File: config.mk
export PLATFORM = asap7
export DESIGN_NAME = ffe_serial_param
export DESIGN_NICKNAME = d
export VERILOG_FILES = /design/src/rtl/ffe_serial_param.sv
export SDC_FILE = /design/constraint.sdc
export NUM_CORES = 1
export LEC_CHECK = 0
export BUFFER_PORTS_ARGS = -buffer_cell BUFx2_ASAP7_75t_R
export CAP_MARGIN = 30
export CELL_PAD_IN_SITES_DETAIL_PLACEMENT = 2
export CELL_PAD_IN_SITES_GLOBAL_PLACEMENT = 2
export CORE_AREA = 1 1 23.8 24
export CORNER = BC
export CTS_CLUSTER_DIAMETER = 8
export DETAILED_ROUTE_END_ITERATION = 10
export DIE_AREA = 0 0 24.8 25
export PLACE_DENSITY_LB_ADDON = 0.12
export SYNTH_ARGS = -nofsm -noshare
export SYNTH_HDL_FRONTEND = slang
export SYNTH_SLANG_ARGS = --single-unit
File: constraint.sdc
# times in ps, capacitances in fF
create_clock -name clk -period 810 [get_ports clk]
set_input_delay 40.5 -clock clk [delete_from_list [all_inputs] [get_ports clk]]
set_output_delay 40.5 -clock clk [all_outputs]
set_load 1 [all_outputs]
File: src/rtl/ffe_serial_param.sv
// Serial FIR equaliser: one shared MAC walks TAPS taps per sample, coefficients double-buffered.
// Latency: out_valid rises TAPS+1 cycles after input accept; one sample per TAPS+2 cycles at best.
// Backpressure: in_ready low while busy; output held stable until out_ready. Saturation with FFE_SAT_EN.
module ffe_serial_param #(
    parameter int DATA_W = 12,
    parameter int COEF_W = 12,
    parameter int FRAC_W = 6,
    parameter int TAPS   = 4,
    localparam int AW    = $clog2(TAPS)
) (
    input  logic              clk,
    input  logic              rst,
    input  logic              in_valid,
    output logic              in_ready,
    input  logic [DATA_W-1:0] in_data,
    input  logic              coef_we,
    input  logic [AW-1:0]     coef_addr,
    input  logic [COEF_W-1:0] coef_wdata,
    output logic              out_valid,
    input  logic              out_ready,
    output logic [DATA_W-1:0] out_data,
    output logic              busy
);

    localparam int PW    = DATA_W + COEF_W;
    localparam int ACC_W = PW + AW;
    localparam logic [AW-1:0] K_LAST = AW'(TAPS - 1);

    typedef enum logic [1:0] {S_IDLE, S_MAC, S_OUT} state_t;

    state_t                    state_q, state_d;
    logic signed [DATA_W-1:0]  x_q      [TAPS];
    logic signed [DATA_W-1:0]  x_d      [TAPS];
    logic signed [COEF_W-1:0]  shadow_q [TAPS];
    logic signed [COEF_W-1:0]  shadow_d [TAPS];
    logic signed [COEF_W-1:0]  active_q [TAPS];
    logic signed [COEF_W-1:0]  active_d [TAPS];
    logic signed [ACC_W-1:0]   acc_q, acc_d;
    logic [AW-1:0]             k_q, k_d;
    logic [DATA_W-1:0]         out_data_q, out_data_d;

    logic signed [PW-1:0]      prod;
    logic signed [ACC_W-1:0]   acc_sum;
    logic [DATA_W-1:0]         result;

    always_comb begin
        prod    = x_q[k_q] * active_q[k_q];
        acc_sum = acc_q + {{AW{prod[PW-1]}}, prod};
    end

    // Scale back by FRAC_W with floor rounding, then fit into DATA_W.
`ifdef FFE_SAT_EN
    localparam logic signed [ACC_W-1:0] SAT_MAX = {{(ACC_W-DATA_W+1){1'b0}}, {(DATA_W-1){1'b1}}};
    localparam logic signed [ACC_W-1:0] SAT_MIN = {{(ACC_W-DATA_W+1){1'b1}}, {(DATA_W-1){1'b0}}};
    logic signed [ACC_W-1:0] acc_shr;

    always_comb begin
        acc_shr = acc_sum >>> FRAC_W;
        if (acc_shr > SAT_MAX) begin
            result = {1'b0, {(DATA_W-1){1'b1}}};
        end else if (acc_shr < SAT_MIN) begin
            result = {1'b1, {(DATA_W-1){1'b0}}};
        end else begin
            result = acc_shr[DATA_W-1:0];
        end
    end
`else
    always_comb begin
        result = acc_sum[FRAC_W +: DATA_W];
    end
`endif

    always_comb begin
        state_d = state_q;
        case (state_q)
            S_IDLE:  if (in_valid) state_d = S_MAC;
            S_MAC:   if (k_q == K_LAST) state_d = S_OUT;
            S_OUT:   if (out_ready) state_d = S_IDLE;
            default: state_d = S_IDLE;
        endcase
    end

    always_comb begin
        x_d        = x_q;
        shadow_d   = shadow_q;
        active_d   = active_q;
        acc_d      = acc_q;
        k_d        = k_q;
        out_data_d = out_data_q;
        if (state_q == S_IDLE && in_valid) begin
            x_d[0] = in_data;
            for (int i = 1; i < TAPS; i++) begin
                x_d[i] = x_q[i-1];
            end
            // Copy takes the shadow bank as it stood before any write this cycle.
            active_d = shadow_q;
            acc_d    = '0;
            k_d      = '0;
        end
        if (state_q == S_MAC) begin
            acc_d = acc_sum;
            k_d   = k_q + AW'(1);
            if (k_q == K_LAST) begin
                out_data_d = result;
            end
        end
        for (int i = 0; i < TAPS; i++) begin
            if (coef_we && coef_addr == AW'(i)) begin
                shadow_d[i] = coef_wdata;
            end
        end
    end

    always_ff @(posedge clk or negedge rst) begin
        if (!rst) begin
            state_q    <= S_IDLE;
            acc_q      <= '0;
            k_q        <= '0;
            out_data_q <= '0;
            for (int i = 0; i < TAPS; i++) begin
                x_q[i]      <= '0;
                shadow_q[i] <= '0;
                active_q[i] <= '0;
            end
        end else begin
            state_q    <= state_d;
            acc_q      <= acc_d;
            k_q        <= k_d;
            out_data_q <= out_data_d;
            x_q        <= x_d;
            shadow_q   <= shadow_d;
            active_q   <= active_d;
        end
    end

    always_comb begin
        in_ready  = (state_q == S_IDLE);
        out_valid = (state_q == S_OUT);
        busy      = (state_q != S_IDLE);
        out_data  = out_data_q;
    end

endmodule

File: asap7_excerpts/config.mk
# Some lines of asap7/config.mk
# The design's config.mk overrides what is set with ?=.
export DONT_USE_CELLS          = *x1p*_ASAP7* *xp*_ASAP7*
export DONT_USE_CELLS          += SDF* ICG*
export PLACE_DENSITY ?= 0.60
export MIN_ROUTING_LAYER       ?= M2
export MIN_CLK_ROUTING_LAYER   ?= M4
export MAX_ROUTING_LAYER       ?= M7
File: asap7_excerpts/tech.lef
# Some lines of asap7/lef/asap7_tech_1x_201209.lef
LAYER M1
  TYPE ROUTING ;
  DIRECTION VERTICAL ;
  PITCH 0.036 ;
  WIDTH 0.018 ;
END M1
LAYER M2
  TYPE ROUTING ;
  DIRECTION HORIZONTAL ;
  WIDTH 0.018 ;
  PITCH 0.045 0.036 ;
END M2
LAYER M3
  TYPE ROUTING ;
  DIRECTION VERTICAL ;
  PITCH 0.036 ;
  WIDTH 0.018 ;
END M3
LAYER M4
  TYPE ROUTING ;
  DIRECTION HORIZONTAL ;
  PITCH 0.048 ;
  WIDTH 0.024 ;
END M4
LAYER M5
  TYPE ROUTING ;
  DIRECTION VERTICAL ;
  PITCH 0.048 ;
  WIDTH 0.024 ;
END M5
LAYER M6
  TYPE ROUTING ;
  DIRECTION HORIZONTAL ;
  PITCH 0.064 ;
  WIDTH 0.032 ;
END M6
LAYER M7
  TYPE ROUTING ;
  DIRECTION VERTICAL ;
  PITCH 0.064 ;
  WIDTH 0.032 ;
  TYPE ROUTING ;
  DIRECTION VERTICAL ;
END M7
# Some lines of asap7/lef/asap7sc7p5t_28_R_1x_220121a.lef
SITE asap7sc7p5t
  CLASS CORE ;
  SIZE 0.054 BY 0.270 ;
END asap7sc7p5t
File: asap7_excerpts/setRC.tcl
# Some lines of asap7/setRC.tcl
# kohm/um and fF/um, for estimates until the routed wires are extracted.
set_layer_rc -layer M2 -resistance 4.62311E-02 -capacitance 1.84542E-01
set_layer_rc -layer M3 -resistance 3.63251E-02 -capacitance 1.53955E-01
set_layer_rc -layer M4 -resistance 2.03083E-02 -capacitance 1.89434E-01
set_layer_rc -layer M5 -resistance 1.93005E-02 -capacitance 1.71593E-01
set_layer_rc -layer M6 -resistance 1.18619E-02 -capacitance 1.76146E-01
set_layer_rc -layer M7 -resistance 1.25311E-02 -capacitance 1.47030E-01
set_wire_rc -signal -resistance 3.23151E-02 -capacitance 1.73323E-01
set_wire_rc -clock -resistance 5.13971E-02 -capacitance 1.44549E-01
File: asap7_excerpts/cells.lib
/* Excerpt of the cell library that the flow read, with its values unchanged. It holds, for a
   selection of cell families, the type with the most total area after synthesis of run 1. Some
   cells of the worst setup path after synthesis of run 1 are included. Some of that path's arcs
   have their delay table, with only the index points near the path's slews and loads. Where several
   tables fit an arc's edges, the slowest sets its delay; tables that set no delay on this path are
   left out. The other tables are samples, cut to their first index points. All files have the units
   and conditions of the first. Everything else is left out. */
/* asap7/lib/NLDM/asap7sc7p5t_AO_RVT_FF_nldm_211120.lib.gz */
library (asap7sc7p5t_AO_RVT_FF_nldm_211120) {
  delay_model : table_lookup;
  capacitive_load_unit (1,ff);
  leakage_power_unit : "1pW";
  time_unit : "1ps";
  voltage_unit : "1V";
  nom_temperature : 0;
  nom_voltage : 0.77;
  operating_conditions (PVT_0P77V_0C) {
    process : 1;
    temperature : 0;
    voltage : 0.77;
  }
  lu_table_template (delay_template_7x7_x1) {
    variable_1 : input_net_transition;
    variable_2 : total_output_net_capacitance;
  }
  cell (AO21x1_ASAP7_75t_R) {
    area : 0.08748;
    pin (Y) {
      direction : output;
      function : "(A1 * A2) + (B)";
      timing () {
        related_pin : "B";
        timing_sense : positive_unate;
        timing_type : combinational;
        when : "(!A1 * A2)";
        cell_fall (delay_template_7x7_x1) {
          index_1 ("5, 10");
          index_2 ("0.72, 1.44, 2.88");
          values ( \
            "14.9859, 17.1689, 20.9613", \
            "16.1007, 18.2854, 22.0666" \
          );
        }
      }
    }
    pin (A1) {
      direction : input;
      capacitance : 0.620008;
    }
    pin (A2) {
      direction : input;
      capacitance : 0.634173;
    }
    pin (B) {
      direction : input;
      capacitance : 0.634463;
    }
  }
}
/* asap7/lib/NLDM/asap7sc7p5t_OA_RVT_FF_nldm_211120.lib.gz */
library (asap7sc7p5t_OA_RVT_FF_nldm_211120) {
  lu_table_template (delay_template_7x7_x1) {
    variable_1 : input_net_transition;
    variable_2 : total_output_net_capacitance;
  }
  cell (OA211x2_ASAP7_75t_R) {
    area : 0.11664;
    pin (Y) {
      direction : output;
      function : "(A1 * B * C) + (A2 * B * C)";
      timing () {
        related_pin : "B";
        timing_sense : positive_unate;
        timing_type : combinational;
        when : "(A1 * A2 * C)";
        cell_fall (delay_template_7x7_x1) {
          index_1 ("5, 10");
          index_2 ("1.44, 2.88");
          values ( \
            "25.5709, 28.4498", \
            "27.1545, 30.0301" \
          );
        }
      }
    }
    pin (A1) {
      direction : input;
      capacitance : 0.541166;
    }
    pin (A2) {
      direction : input;
      capacitance : 0.570419;
    }
    pin (B) {
      direction : input;
      capacitance : 0.437017;
    }
    pin (C) {
      direction : input;
      capacitance : 0.447261;
    }
  }
}
/* asap7/lib/NLDM/asap7sc7p5t_SIMPLE_RVT_FF_nldm_211120.lib.gz */
library (asap7sc7p5t_SIMPLE_RVT_FF_nldm_250407) {
  lu_table_template (delay_template_7x7) {
    variable_1 : input_net_transition;
    variable_2 : total_output_net_capacitance;
  }
  cell (AND2x2_ASAP7_75t_R) {
    area : 0.08748;
    cell_leakage_power : 91.3895;
    leakage_power () {
      value : 91.3895;
    }
    pin (Y) {
      direction : output;
      function : "(A * B)";
    }
    pin (A) {
      direction : input;
      capacitance : 0.565527;
    }
    pin (B) {
      direction : input;
      capacitance : 0.577011;
    }
  }
  cell (FAx1_ASAP7_75t_R) {
    area : 0.20412;
    cell_leakage_power : 145.43;
    leakage_power () {
      value : 145.43;
    }
    pin (CON) {
      direction : output;
      function : "(!A * !B) + (!A * !CI) + (!B * !CI)";
    }
    pin (SN) {
      direction : output;
      function : "(A * B * !CI) + (A * !B * CI) + (!A * B * CI) + (!A * !B * !CI)";
    }
    pin (A) {
      direction : input;
      capacitance : 2.04328;
    }
    pin (B) {
      direction : input;
      capacitance : 2.24198;
    }
    pin (CI) {
      direction : input;
      capacitance : 1.65129;
    }
  }
  cell (NAND2x1_ASAP7_75t_R) {
    area : 0.08748;
    cell_leakage_power : 73.0228;
    leakage_power () {
      value : 73.0228;
    }
    pin (Y) {
      direction : output;
      function : "(!A) + (!B)";
      timing () {
        related_pin : "B";
        timing_sense : negative_unate;
        timing_type : combinational;
        cell_fall (delay_template_7x7) {
          index_1 ("20, 40");
          index_2 ("0.72, 1.44, 2.88");
          values ( \
            "7.52647, 9.95867, 13.8238", \
            "9.01385, 12.2779, 17.3905" \
          );
        }
      }
    }
    pin (A) {
      direction : input;
      capacitance : 1.07898;
    }
    pin (B) {
      direction : input;
      capacitance : 1.08055;
    }
  }
  cell (OR3x1_ASAP7_75t_R) {
    area : 0.08748;
    pin (Y) {
      direction : output;
      function : "(A) + (B) + (C)";
      timing () {
        related_pin : "B";
        timing_sense : positive_unate;
        timing_type : combinational;
        cell_fall (delay_template_7x7) {
          index_1 ("10, 20");
          index_2 ("0.72, 1.44");
          values ( \
            "20.2748, 22.8326", \
            "22.4748, 25.0305" \
          );
        }
      }
    }
    pin (A) {
      direction : input;
      capacitance : 0.653695;
    }
    pin (B) {
      direction : input;
      capacitance : 0.613187;
    }
    pin (C) {
      direction : input;
      capacitance : 0.646268;
    }
  }
  cell (XNOR2x2_ASAP7_75t_R) {
    area : 0.16038;
    pin (Y) {
      direction : output;
      function : "(A * B) + (!A * !B)";
      timing () {
        related_pin : "A";
        timing_sense : negative_unate;
        timing_type : combinational;
        when : "!B";
        cell_fall (delay_template_7x7) {
          index_1 ("10, 20, 40");
          index_2 ("2.88, 5.76");
          values ( \
            "28.4222, 32.6686", \
            "30.7988, 35.0457", \
            "34.0404, 38.2794" \
          );
        }
      }
    }
    pin (A) {
      direction : input;
      capacitance : 1.08224;
    }
    pin (B) {
      direction : input;
      capacitance : 1.01434;
    }
  }
}
/* asap7/lib/NLDM/asap7sc7p5t_SEQ_RVT_FF_nldm_220123.lib */
library (asap7sc7p5t_SEQ_RVT_FF_nldm_220123) {
  lu_table_template (delay_template_7x7) {
    variable_1 : input_net_transition;
    variable_2 : total_output_net_capacitance;
  }
  power_lut_template (passive_power_template_7x1) {
    variable_1 : input_transition_time;
  }
  cell (DFFASRHQNx1_ASAP7_75t_R) {
    area : 0.37908;
    leakage_power () {
      value : 190.671;
    }
    pin (QN) {
      direction : output;
      function : "IQN";
      timing () {
        related_pin : "CLK";
        timing_sense : non_unate;
        timing_type : rising_edge;
        cell_rise (delay_template_7x7) {
          index_1 ("5, 10, 20");
          index_2 ("0.72, 1.44");
          values ( \
            "36.9439, 40.4758", \
            "38.459, 42.001", \
            "41.1668, 44.7092" \
          );
        }
      }
    }
    pin (CLK) {
      direction : input;
      capacitance : 0.503152;
      internal_power () {
        when : "(!D * !RESETN * !SETN * !QN)";
        rise_power (passive_power_template_7x1) {
          index_1 ("5, 10");
          values ( \
            "0.3345, 0.32966" \
          );
        }
      }
    }
    pin (D) {
      direction : input;
      capacitance : 0.623429;
    }
    pin (RESETN) {
      direction : input;
      capacitance : 0.802909;
    }
    pin (SETN) {
      direction : input;
      capacitance : 1.16446;
    }
    ff (IQN,IQNN) {
      clear : "!SETN";
      clocked_on : "CLK";
      next_state : "!D";
      preset : "!RESETN";
    }
  }
}
### Cells and area after synthesis of run 1, for the excerpt's cell types

Instances and area
* DFFASRHQNx1: number 178, total area 67.476 um^2
* FAx1: number 90, total area 18.371 um^2
* AND2x2: number 165, total area 14.434 um^2
* NAND2x1: number 127, total area 11.110 um^2
* XNOR2x2: number 68, total area 10.906 um^2
* AO21x1: number 109, total area 9.535 um^2
* OA211x2: number 30, total area 3.499 um^2
* OR3x1: number 27, total area 2.362 um^2
* types not in the excerpt (36): number 659, total area 62.402 um^2
* all cells: number 1453, total area 200.096 um^2

### Worst setup path after synthesis of run 1, arc by arc

OpenSTA, ideal clock, no wires.

* path kind: register -> register
* launch clock arrival: 0.0 ps

Arcs
* DFFASRHQNx1: arc CLK->QN, edge in and out rise->rise, input slew 0.0 ps, fanout 1, output load 1.33 fF, cell delay 38.4 ps
* BUFx6f: arc A->Y, edge in and out rise->rise, input slew 17.7 ps, fanout 9, output load 7.42 fF, cell delay 17.3 ps
* BUFx2: arc A->Y, edge in and out rise->rise, input slew 11.0 ps, fanout 10, output load 5.60 fF, cell delay 20.8 ps
* BUFx2: arc A->Y, edge in and out rise->rise, input slew 19.5 ps, fanout 10, output load 8.74 fF, cell delay 27.4 ps
* BUFx2: arc A->Y, edge in and out rise->rise, input slew 28.8 ps, fanout 10, output load 6.78 fF, cell delay 26.6 ps
* BUFx2: arc A->Y, edge in and out rise->rise, input slew 23.4 ps, fanout 10, output load 7.32 fF, cell delay 26.2 ps
* NAND2x1: arc B->Y, edge in and out rise->fall, input slew 24.8 ps, fanout 1, output load 0.43 fF, cell delay 6.8 ps
* OA211x2: arc B->Y, edge in and out fall->fall, input slew 8.8 ps, fanout 1, output load 0.63 fF, cell delay 25.2 ps
* AO21x1: arc B->Y, edge in and out fall->fall, input slew 9.2 ps, fanout 3, output load 1.73 fF, cell delay 18.9 ps
* BUFx2: arc A->Y, edge in and out fall->fall, input slew 12.1 ps, fanout 10, output load 7.28 fF, cell delay 23.5 ps
* NAND2x1: arc B->Y, edge in and out fall->rise, input slew 21.0 ps, fanout 1, output load 2.24 fF, cell delay 15.5 ps
* FAx1: arc B->SN, edge in and out rise->rise, input slew 21.4 ps, fanout 2, output load 1.64 fF, cell delay 40.2 ps
* [10 not listed]
* MAJx2: arc C->Y, edge in and out rise->rise, input slew 9.2 ps, fanout 2, output load 2.15 fF, cell delay 19.4 ps
* XNOR2x2: arc A->Y, edge in and out rise->fall, input slew 11.5 ps, fanout 4, output load 3.64 fF, cell delay 29.9 ps
* AND2x2: arc B->Y, edge in and out fall->fall, input slew 14.0 ps, fanout 4, output load 3.08 fF, cell delay 19.4 ps
* OR3x1: arc B->Y, edge in and out fall->fall, input slew 11.9 ps, fanout 1, output load 0.63 fF, cell delay 20.4 ps
* AO21x1: arc B->Y, edge in and out fall->fall, input slew 8.8 ps, fanout 1, output load 0.43 fF, cell delay 15.0 ps
* OA211x2: arc B->Y, edge in and out fall->fall, input slew 6.3 ps, fanout 3, output load 1.88 fF, cell delay 26.9 ps
* AND3x1: arc B->Y, edge in and out fall->fall, input slew 12.4 ps, fanout 1, output load 0.63 fF, cell delay 12.9 ps
* OA21x2: arc B->Y, edge in and out fall->fall, input slew 6.5 ps, fanout 2, output load 1.23 fF, cell delay 12.6 ps
* OR4x1: arc B->Y, edge in and out fall->fall, input slew 7.7 ps, fanout 1, output load 0.43 fF, cell delay 23.1 ps
* OA211x2: arc B->Y, edge in and out fall->fall, input slew 8.4 ps, fanout 1, output load 1.68 fF, cell delay 27.1 ps
* XNOR2x1: arc A->Y, edge in and out fall->fall, input slew 11.9 ps, fanout 2, output load 2.57 fF, cell delay 19.1 ps
* OAI22x1: arc A2->Y, edge in and out fall->rise, input slew 16.9 ps, fanout 1, output load 0.62 fF, cell delay 10.1 ps

* arrival: 812.9 ps
* data required time: 794.4 ps
* setup slack: -18.5 ps

==> impl_metrics.yaml, run 1 <==
run_status:
  status: "complete, but fails checks"
  violations: "negative hold slack"
clocking:
  clock_tree.buffer_depth: 2
  cts_tree: "done"
  cts.sinks: 178
  cts-resized-gates: 0
  insertion_delay_ps: 68
  root_buffer: "BUFx8"
  clk_pin_slew_ps: 13
  cts_buffers: 17
  h-tree-depth: 4
detailed_routing:
  wl_m4_um: 142
  drtIter0Drc: 250
  wl_um: 4230
  via_per_inst: 6.78
  wl_m3_um: 2230
  wl_m2_um: 1780
  drt_pass1_iterations: 4
  antenna_left: 0
  wl_per_cell_um: 2.25
  drc: 0
  vias: 12718
floorplan:
  io_pins: 46
  die_w_um: 24.8
  core_um2: 516
  die_y_um: 25
  fp-row-count: 84
  start_util_pct: 38.8
  die_area_um2: 620
yosys:
  synth_compound_area_share_pct: 18.7
  synth_seq_cells: 178
  synth_comb_area_leader: "simple AND/OR/NAND/NOR gates"
  async_flop_share_pct: 100
  yosysUniqueCellTypes: 44
  synth_flop_cell: "DFFASRHQNx1"
  syn-cell-area_um2: 200
  synth_xor_xnor_area_share_pct: 8.23
  synthCells: 1453
  synthAdderAreaFrac_pct: 10.6
  ys_seq_area_share_pct: 33.7
  synth.avg_cell_area_um2: 0.138
  yosys.area_share.simple_pct: 21.9
  ys_warn_count: 1
setup_path:
  slowest_delay_ps: 57
  r2r_slack_ps: 32
  crit_family: "adder cells"
  slowest_stage: "FAx1"
  crit_type: "reg -> reg"
  crit_arrival_ps: 824
  start_kind: "register"
  cp-end-kind: "register"
  crit_fanout: 14
  rr_endpoint: "acc_q[17]$_DFFE_PN0P_"
  worstRegToRegCells: 29
  crit_buf_inv: 3
  cp.required_ps: 855
  reg2reg_from: "k_q[0]$_DFFE_PN0P_"
  cp_common_cell: "FAx1"
finish:
  nets: 1818
  drive_above_1_share_pct: 34.3
  final_cell_mix: "DFFASRHQNx1, TIEHIx1, INVx1"
  n_antenna_cell: 0
  syn2layout_area_growth_pct: 12.3
sta:
  hold_slack_ps: -0.903
  max_freq_ghz: 1.28
  hold_viol_final: 1
  slew_headroom_pct: 21.7
  report.final.setup_viol: 0
  period_share_pct: 96.1
  fin_tns_setup_ps: 0
  worstMarginPinSlew_ps: 251
  finalMaxSlewViolations: 0
  period_minus_slack_ps: 778
  skew_ps: 11.7
  rsz0062_at_grt: "no"
placed_design:
  dp_hpwl_um: 3200
  io_buffers: 45
  gp_congestion: 0.558
global_routing:
  grt_pass1_vias: 12792
  grt_pass1_wl_um: 6850
  grt_max_degree: 95
  grt-ovfl-total: 0
  track_usage_pct: 8.70
run:
  max-cap-violations: 0
hold_path:
  min_path_type: "in -> async"
==> worst max-delay path by stage <==
stage	startpoint	slack (ps)	cells after the start	to
floorplan	k_q[0]$_DFFE_PN0P_	1	33	acc_q[17]$_DFFE_PN0P_
finish	k_q[0]$_DFFE_PN0P_	32	29	acc_q[17]$_DFFE_PN0P_
global placement	k_q[1]$_DFFE_PN0P_	34	29	acc_q[17]$_DFFE_PN0P_
global route	k_q[0]$_DFFE_PN0P_	1	30	acc_q[17]$_DFFE_PN0P_
detailed placement	k_q[1]$_DFFE_PN0P_	31	29	acc_q[17]$_DFFE_PN0P_
CTS	k_q[1]$_DFFE_PN0P_	22	29	acc_q[17]$_DFFE_PN0P_
==> state kept, by name, indices dropped and copies added (netlist names) <==
name,count
state_q,2
active_q,48
out_data,12
x_q,48
k_q,2
acc_q,18
shadow_q,48
==> per-stage QoR <==
step / setup slack [ps] / util (%) / instance area (um2) / std cells
final: 31.6 / 43.6 / 225 / 1877
after global routing: 1.07 / 43.6 / 225 / 1877
after CTS: 21.6 / 43.5 / 224 / 1869
after detailed placement: 30.5 / 41.4 / 213 / 1794
after global placement: 34.5 / 41.3 / 213 / 1793
after floorplan: 0.982 / - / 208 / 1630
==> kinds of logic (layout without fill, tap and decap cells) <==
logic type / Yosys count / in the layout
AND/OR/NAND/NOR: 487 / 487
AO/OA/AOI/OAI: 324 / 324
buffers and inverters: 250 / 329
flip-flops: 178 / 178
adder cells (fa/ha/maj): 111 / 111
XOR/XNOR: 102 / 102
other: 1 / 178
==> layer usage <==
layer / track usage [%] / up-vias / share of wire, %
M3: 18.5 / 279 / 53
M1: - / 4757 / -
M4: 1.57 / 67 / 3.4
M5: 1.97 / 0 / 1.8
M7: 0 / - / 0
M6: 0 / 0 / 0
M2: 20.1 / 7615 / 42
==> Yosys cell counts, types with 3 or more instances <==
| cell type | instances | area [um2] |
|---|---|---|
| DFFASRHQNx1 | 178 | 67.5 |
| INVx1 | 166 | 7.26 |
| AND2x2 | 165 | 14.4 |
| NAND2x1 | 127 | 11.1 |
| AO21x1 | 109 | 9.54 |
| NOR2x1 | 93 | 8.14 |
| FAx1 | 90 | 18.4 |
| BUFx2 | 75 | 5.47 |
| XNOR2x2 | 68 | 10.9 |
| AOI21x1 | 61 | 7.12 |
| OA21x2 | 45 | 4.59 |
| OR2x2 | 33 | 2.89 |
| OA211x2 | 30 | 3.50 |
| OR3x1 | 27 | 2.36 |
| XOR2x2 | 27 | 4.33 |
| AND3x1 | 25 | 2.19 |
| OAI21x1 | 24 | 2.80 |
| MAJx2 | 21 | 2.76 |
| AO211x2 | 19 | 4.43 |
| OAI22x1 | 13 | 1.90 |
| XNOR2x1 | 7 | 1.22 |
| NAND3x1 | 6 | 0.962 |
| AO221x1 | 5 | 0.729 |
| BUFx6f | 4 | 0.583 |
| AO22x1 | 3 | 0.394 |
| AO32x1 | 3 | 0.350 |
| BUFx3 | 3 | 0.262 |
| OA31x2 | 3 | 0.656 |
==> final cells by class <==
class	instances	area (um2)
flip-flops and latches	178	67.5
multi-input cells	1024	119
inverters	168	7.39
well taps	168	4.90
clock inverters	11	1.91
repair buffers	130	10.5
clock buffers	20	5.79
fillers	3246	291
tie cells	178	7.79
==> repair_timing <==
item / in CTS / in global routing
setup buffers: 0 / 1
hold buffers: 44 / 7
endpoints found under the setup margin: 0 / 1
hold endpoints to repair: 61 / 10
Power of run 1 is left out: the tool's default activity adds up to more than one toggle a clock period on the data nets, which glitch-free logic cannot reach.
==> run 2, diff against run 1 <==
--- a/config.mk
+++ b/config.mk
@@ -15,6 +15,7 @@
 export DETAILED_ROUTE_END_ITERATION = 10
 export DIE_AREA = 0 0 24.8 25
 export PLACE_DENSITY_LB_ADDON = 0.12
+export REMOVE_ABC_BUFFERS = 1
 export SYNTH_ARGS = -nofsm -noshare
 export SYNTH_HDL_FRONTEND = slang
 export SYNTH_SLANG_ARGS = --single-unit
==> run 2 against run 1 <==
Effect of this change:
- the run still ends with negative hold slack unresolved
- core utilization increased by 0.62 points
- clock-buffer cell count is the same
- register-to-register slack worse by 13 ps
- global-route usage grew 0.21 points
- non-clock buffer count up 29
- cell area rose by 1.4%
- critical path depth increased by 3
- critical endpoint unchanged
==> impl_metrics.yaml, run 2 (synthesis gave the netlist of run 1 again) <==
finish:
  drive_above_1_share_pct: 35.7
  syn2layout_area_growth_pct: 13.9
  top_regs: "active_q x48, shadow_q x48, x_q x48"
  nets: 1847
  n_antenna_cell: 0
  final_cell_mix: "DFFASRHQNx1, TIEHIx1, INVx1"
sta:
  hold_viol_final: 2
  skew_ps: 30.9
  hold_slack_ps: -3.38
  report.final.setup_viol: 0
  period_share_pct: 97.7
  slew_headroom_pct: 23.9
  fin_tns_setup_ps: 0
  finalMaxSlewViolations: 0
  max_freq_ghz: 1.26
  worstMarginPinSlew_ps: 244
  period_minus_slack_ps: 791
setup_path:
  crit_buf_inv: 6
  reg2reg_from: "k_q[0]$_DFFE_PN0P_"
  rr_endpoint: "acc_q[17]$_DFFE_PN0P_"
  cp_common_cell: "FAx1"
  cp-end-kind: "register"
  crit_arrival_ps: 830
  slowest_delay_ps: 42
  cp.required_ps: 849
  r2r_slack_ps: 19
  worstRegToRegCells: 32
  slowest_stage: "DFFASRHQNx1"
  crit_fanout: 26
  start_kind: "register"
  crit_family: "adder cells"
  crit_type: "reg -> reg"
clocking:
  root_buffer: "BUFx8"
  cts.sinks: 178
  clk_pin_slew_ps: 13
  h-tree-depth: 4
  insertion_delay_ps: 84
  clock_tree.buffer_depth: 2
  cts_buffers: 17
  cts_tree: "done"
global_routing:
  grt_max_degree: 83
  track_usage_pct: 8.91
  grt_pass1_wl_um: 6960
  grt_pass1_vias: 12756
  grt-ovfl-total: 0
detailed_routing:
  wl_per_cell_um: 2.29
  vias: 12926
  via_per_inst: 6.78
  antenna_left: 0
  drc: 0
  drt_pass1_iterations: 4
  drtIter0Drc: 298
  wl_um: 4370
run_status:
  status: "complete, but fails checks"
  violations: "negative hold slack"
floorplan:
  die_y_um: 25
  io_pins: 46
  die_w_um: 24.8
  die_area_um2: 620
  core_um2: 516
  fp-row-count: 84
  start_util_pct: 38.8
placed_design:
  gp_congestion: 0.555
  io_buffers: 45
  dp_hpwl_um: 3290
run:
  max-cap-violations: 0
hold_path:
  min_path_type: "in -> async"
==> run 2: cell count changes in the layout (fill, tap and decap cells not counted), moves of 2 or more <==
cell / change
BUFx3: +18
BUFx2: +10
AO21x1: -2
AO21x2: +2
BUFx6f: +2
CKINVDCx6p67: +2
NAND2x1: -2
NAND2x2: +2
==> run 2: how the worst max path moves through the flow <==
| stage | start | end | slack (ps) | depth (start not counted) |
|---|---|---|---|---|
| floorplan | k_q[0]$_DFFE_PN0P_ | acc_q[17]$_DFFE_PN0P_ | -178 | 28 |
| global placement | k_q[0]$_DFFE_PN0P_ | acc_q[17]$_DFFE_PN0P_ | 32 | 29 |
| detailed placement | k_q[0]$_DFFE_PN0P_ | acc_q[17]$_DFFE_PN0P_ | 21 | 29 |
| CTS | k_q[0]$_DFFE_PN0P_ | acc_q[17]$_DFFE_PN0P_ | 13 | 29 |
| global route | k_q[0]$_DFFE_PN0P_ | acc_q[17]$_DFFE_PN0P_ | -3 | 32 |
| finish | k_q[0]$_DFFE_PN0P_ | acc_q[17]$_DFFE_PN0P_ | 19 | 32 |
==> run 2: per-layer routing <==
metal | track usage [%] | wire length [um]
M2 | 20.5 | 1800
M3 | 19.1 | 2330
M4 | 1.97 | 169
M5 | 1.61 | 63
M6 | 0 | 0
M7 | 0 | 0
==> run 2: area by class of cell <==
| cell class | instances | area, um2 |
|---|---|---|
| multi-input combinational | 1024 | 119 |
| tap | 168 | 4.90 |
| timing repair buffer | 159 | 12.7 |
| inverter | 168 | 7.41 |
| tie | 178 | 7.79 |
| clock inverter | 12 | 2.57 |
| sequential | 178 | 67.5 |
| fill | 3220 | 288 |
| clock buffer | 20 | 5.85 |
==> run 2: repair_timing <==
action / CTS / global route
setup buffers: 0 / 15
hold buffers: 46 / 15
gates resized for setup: 0 / 6
hold endpoints to repair: 68 / 40
endpoints found under the setup margin: 0 / 5
==> run 2: through the flow <==
| step | setup slack (ps) | cells | utilization [%] | area [um2] | hold WS, ps |
|---|---|---|---|---|---|
| finish | 19.0 | 1907 | 44.2 | 228 | -3.38 |
| global placement | 32.1 | 1799 | 41.4 | 214 | 38.4 |
| global route | -3.42 | 1907 | 44.2 | 228 | 0.279 |
| floorplan | -178 | 1548 | - | 202 | 23.6 |
| detailed placement | 20.9 | 1799 | 41.4 | 214 | 38.9 |
| CTS | 13.3 | 1877 | 43.7 | 225 | 0.378 |
Power of run 2 is left out for the same reason.
==> run 3, diff against run 2 <==
--- a/config.mk
+++ b/config.mk
@@ -5,15 +5,16 @@
 export SDC_FILE = /design/constraint.sdc
 export NUM_CORES = 1
 export LEC_CHECK = 0
+export ABC_AREA = 1
 export BUFFER_PORTS_ARGS = -buffer_cell BUFx2_ASAP7_75t_R
 export CAP_MARGIN = 30
 export CELL_PAD_IN_SITES_DETAIL_PLACEMENT = 2
 export CELL_PAD_IN_SITES_GLOBAL_PLACEMENT = 2
-export CORE_AREA = 1 1 23.8 24
+export CORE_AREA = 1 1 20.4 28.3
 export CORNER = BC
 export CTS_CLUSTER_DIAMETER = 8
 export DETAILED_ROUTE_END_ITERATION = 10
-export DIE_AREA = 0 0 24.8 25
+export DIE_AREA = 0 0 21.4 29.3
 export PLACE_DENSITY_LB_ADDON = 0.12
 export REMOVE_ABC_BUFFERS = 1
 export SYNTH_ARGS = -nofsm -noshare
==> run 3 against run 2 <==
Effect of this change:
- non-clock buffer count decreased by 51
- clock-buffer cell count decreased by 1
- sequential cell count unchanged
- worst setup slack improved by 33 ps
- largest cell class unchanged
- die area increased by 1.1%
- cell area decreased by 0.51%
- cell count increased by 5.7%
- worst hold slack improved by 4.0 ps
- clock skew decreased by 19 ps
- the flow now finishes without violations
- synthesized cell count increased by 8.5%
- register-to-register slack improved by 33 ps
==> impl_metrics.yaml, run 3 <==
yosys:
  ys_warn_count: 1
  yosys.area.top_type_share_pct: 33.2
  ys_seq_area_share_pct: 33.2
  yosysTopAreaCell: "DFFASRHQNx1"
  async_flop_share_pct: 100
  synth.most_common_cell: "INVx1"
  synth_seq_cells: 178
  synth_flop_cell: "DFFASRHQNx1"
  synth_area_leaders: "DFFASRHQNx1, NOR2x1, FAx1"
  yosysUniqueCellTypes: 38
  yosys-top-cells-count: "INVx1, NOR2x1, DFFASRHQNx1"
  syn-cell-area_um2: 203
  synthCells: 1577
  synth.avg_cell_area_um2: 0.129
finish:
  n_fill_cell: 3335
  n_antenna_cell: 0
  post_layout_nonfiller_instances: 2015
  regArea_um2: 67.5
  layout_commonest_cell: "INVx1"
  top_regs: "active_q x48, shadow_q x48, x_q x48"
  final_util_pct: 43.5
  multi_input_area_um2: 117
  final_cell_mix: "INVx1, NOR2x1, DFFASRHQNx1, TIEHIx1, AO21x1"
  nets: 1924
  drive_above_1_share_pct: 21.2
  syn2layout_area_growth_pct: 11.7
detailed_routing:
  drtIter0Drc: 266
  wl_per_cell_um: 2.16
  wl_um: 4350
  vias: 12992
  drt_pass1_iterations: 3
  antenna_left: 0
  drc: 0
  via_per_inst: 6.45
hold_path:
  min_path_type: "in -> async"
setup_path:
  crit_buf_inv: 9
  crit_type: "reg -> reg"
  slowest_delay_ps: 50
  slowest_stage: "DFFASRHQNx1"
  crit_fanout: 24
  crit_family: "simple AND/OR/NAND/NOR gates"
  cp.required_ps: 855
  start_kind: "register"
  cp_common_cell: "INVx1"
  crit_arrival_ps: 803
  r2r_slack_ps: 52
  cp-end-kind: "register"
run:
  max-cap-violations: 0
floorplan:
  start_util_pct: 38.9
  die_y_um: 29.3
  core_um2: 522
  die_area_um2: 627
  fp-row-count: 100
  die_w_um: 21.4
  io_pins: 46
sta:
  hold_viol_final: 0
  period_share_pct: 93.6
  worst_slack_ps: 52.0
  report.final.setup_viol: 0
  slew_headroom_pct: 24.0
  worstMarginPinSlew_ps: 243
  rsz0062_at_grt: "no"
  skew_ps: 11.4
  period_minus_slack_ps: 758
  hold_slack_ps: 0.609
  max_freq_ghz: 1.32
  finalMaxSlewViolations: 0
clocking:
  clock_tree.buffer_depth: 2
  h-tree-depth: 4
  clk_pin_slew_ps: 14
  insertion_delay_ps: 68
  cts_buffers: 17
  cts_tree: "done"
  cts.sinks: 178
  root_buffer: "BUFx8"
  cts-resized-gates: 0
placed_design:
  dp_cells: 1938
  dp_hpwl_um: 3320
  place_ws_ps: 48.6
  gp_congestion: 0.579
  io_buffers: 45
global_routing:
  grt_pass1_vias: 13591
  track_usage_pct: 8.83
  grt-ovfl-total: 0
  grt_max_degree: 112
  grt_pass1_wl_um: 7050
run_status:
  status: "completed"
run 3: changes by cell type after synthesis, sizes merged, moves of 24 or more:
cell,change
NOR2,+140
INV,+97
AO21,+69
OAI21,+68
AND2,-65
XNOR2,-61
XOR2,+36
OA211,-30
OR2,-30
OR3,-24
run 3: kinds of logic (layout without fill, tap and decap cells):
kind of cell	Yosys count	after routing	share of synthesized area, %
AOI/OAI and AO/OA	393	393	20.1
xor gates and xnor gates	77	77	6.11
adders and majority gates	93	93	9.24
buffers and inverters	343	404	8.96
DFF	178	178	33.2
other	1	178	0.0215
and+or+nand+nor	492	492	22.3
run 3: cell type report:
type / instances / area share (%)
sequential: 178 / 29.7
inverter: 265 / 5.21
tap: 200 / 2.57
tie: 178 / 3.43
clock inverter: 12 / 1.05
clock buffer: 19 / 2.49
multi-input combinational: 1055 / 51.7
timing repair buffer: 108 / 3.78
run 3: per-stage QoR:
step | setup TNS [ps] | area [um2]
2_1_floorplan | -1870 | 204
3_3_place_gp | 0 | 215
3_5_place_dp | 0 | 215
4_1_cts | 0 | 226
5_1_grt | 0 | 227
6_report | 0 | 227
run 3: routing by layer:
metal / share of wire, % / global-route usage (%) / wire [um] / vias up
M6: 0 / 0 / 0 / 0
M4: 2.8 / 1.42 / 123 / 36
M7: 0 / 0 / 0 / -
M3: 59 / 21.3 / 2570 / 222
M5: 1.3 / 1.66 / 57 / 0
M1: - / - / - / 4986
M2: 37 / 17.8 / 1600 / 7748
run 3: path summary, 6_finish.rpt:
check | start | end | cells after the start
min in group clk | in_data[10] | x_q[46]$_DFFE_PN0P_ | 3
max in group asynchronous | rst | x_q[24]$_DFFE_PN0P_ | 3
max | k_q[0]$_DFFE_PN0P_ | acc_q[17]$_DFFE_PN0P_ | 35
min | rst | shadow_q[7]$_DFFE_PN0P_ | 2
max reg2reg | k_q[0]$_DFFE_PN0P_ | acc_q[17]$_DFFE_PN0P_ | 35
min reg2reg | shadow_q[44]$_DFFE_PN0P_ | active_q[44]$_DFFE_PN0P_ | 1
run 3: what timing repair did:
action,4_1_cts,5_1_grt
setup buffers,0,0
hold buffers,37,8
endpoints found under the hold margin,78,12
Power of run 3 is left out for the same reason.
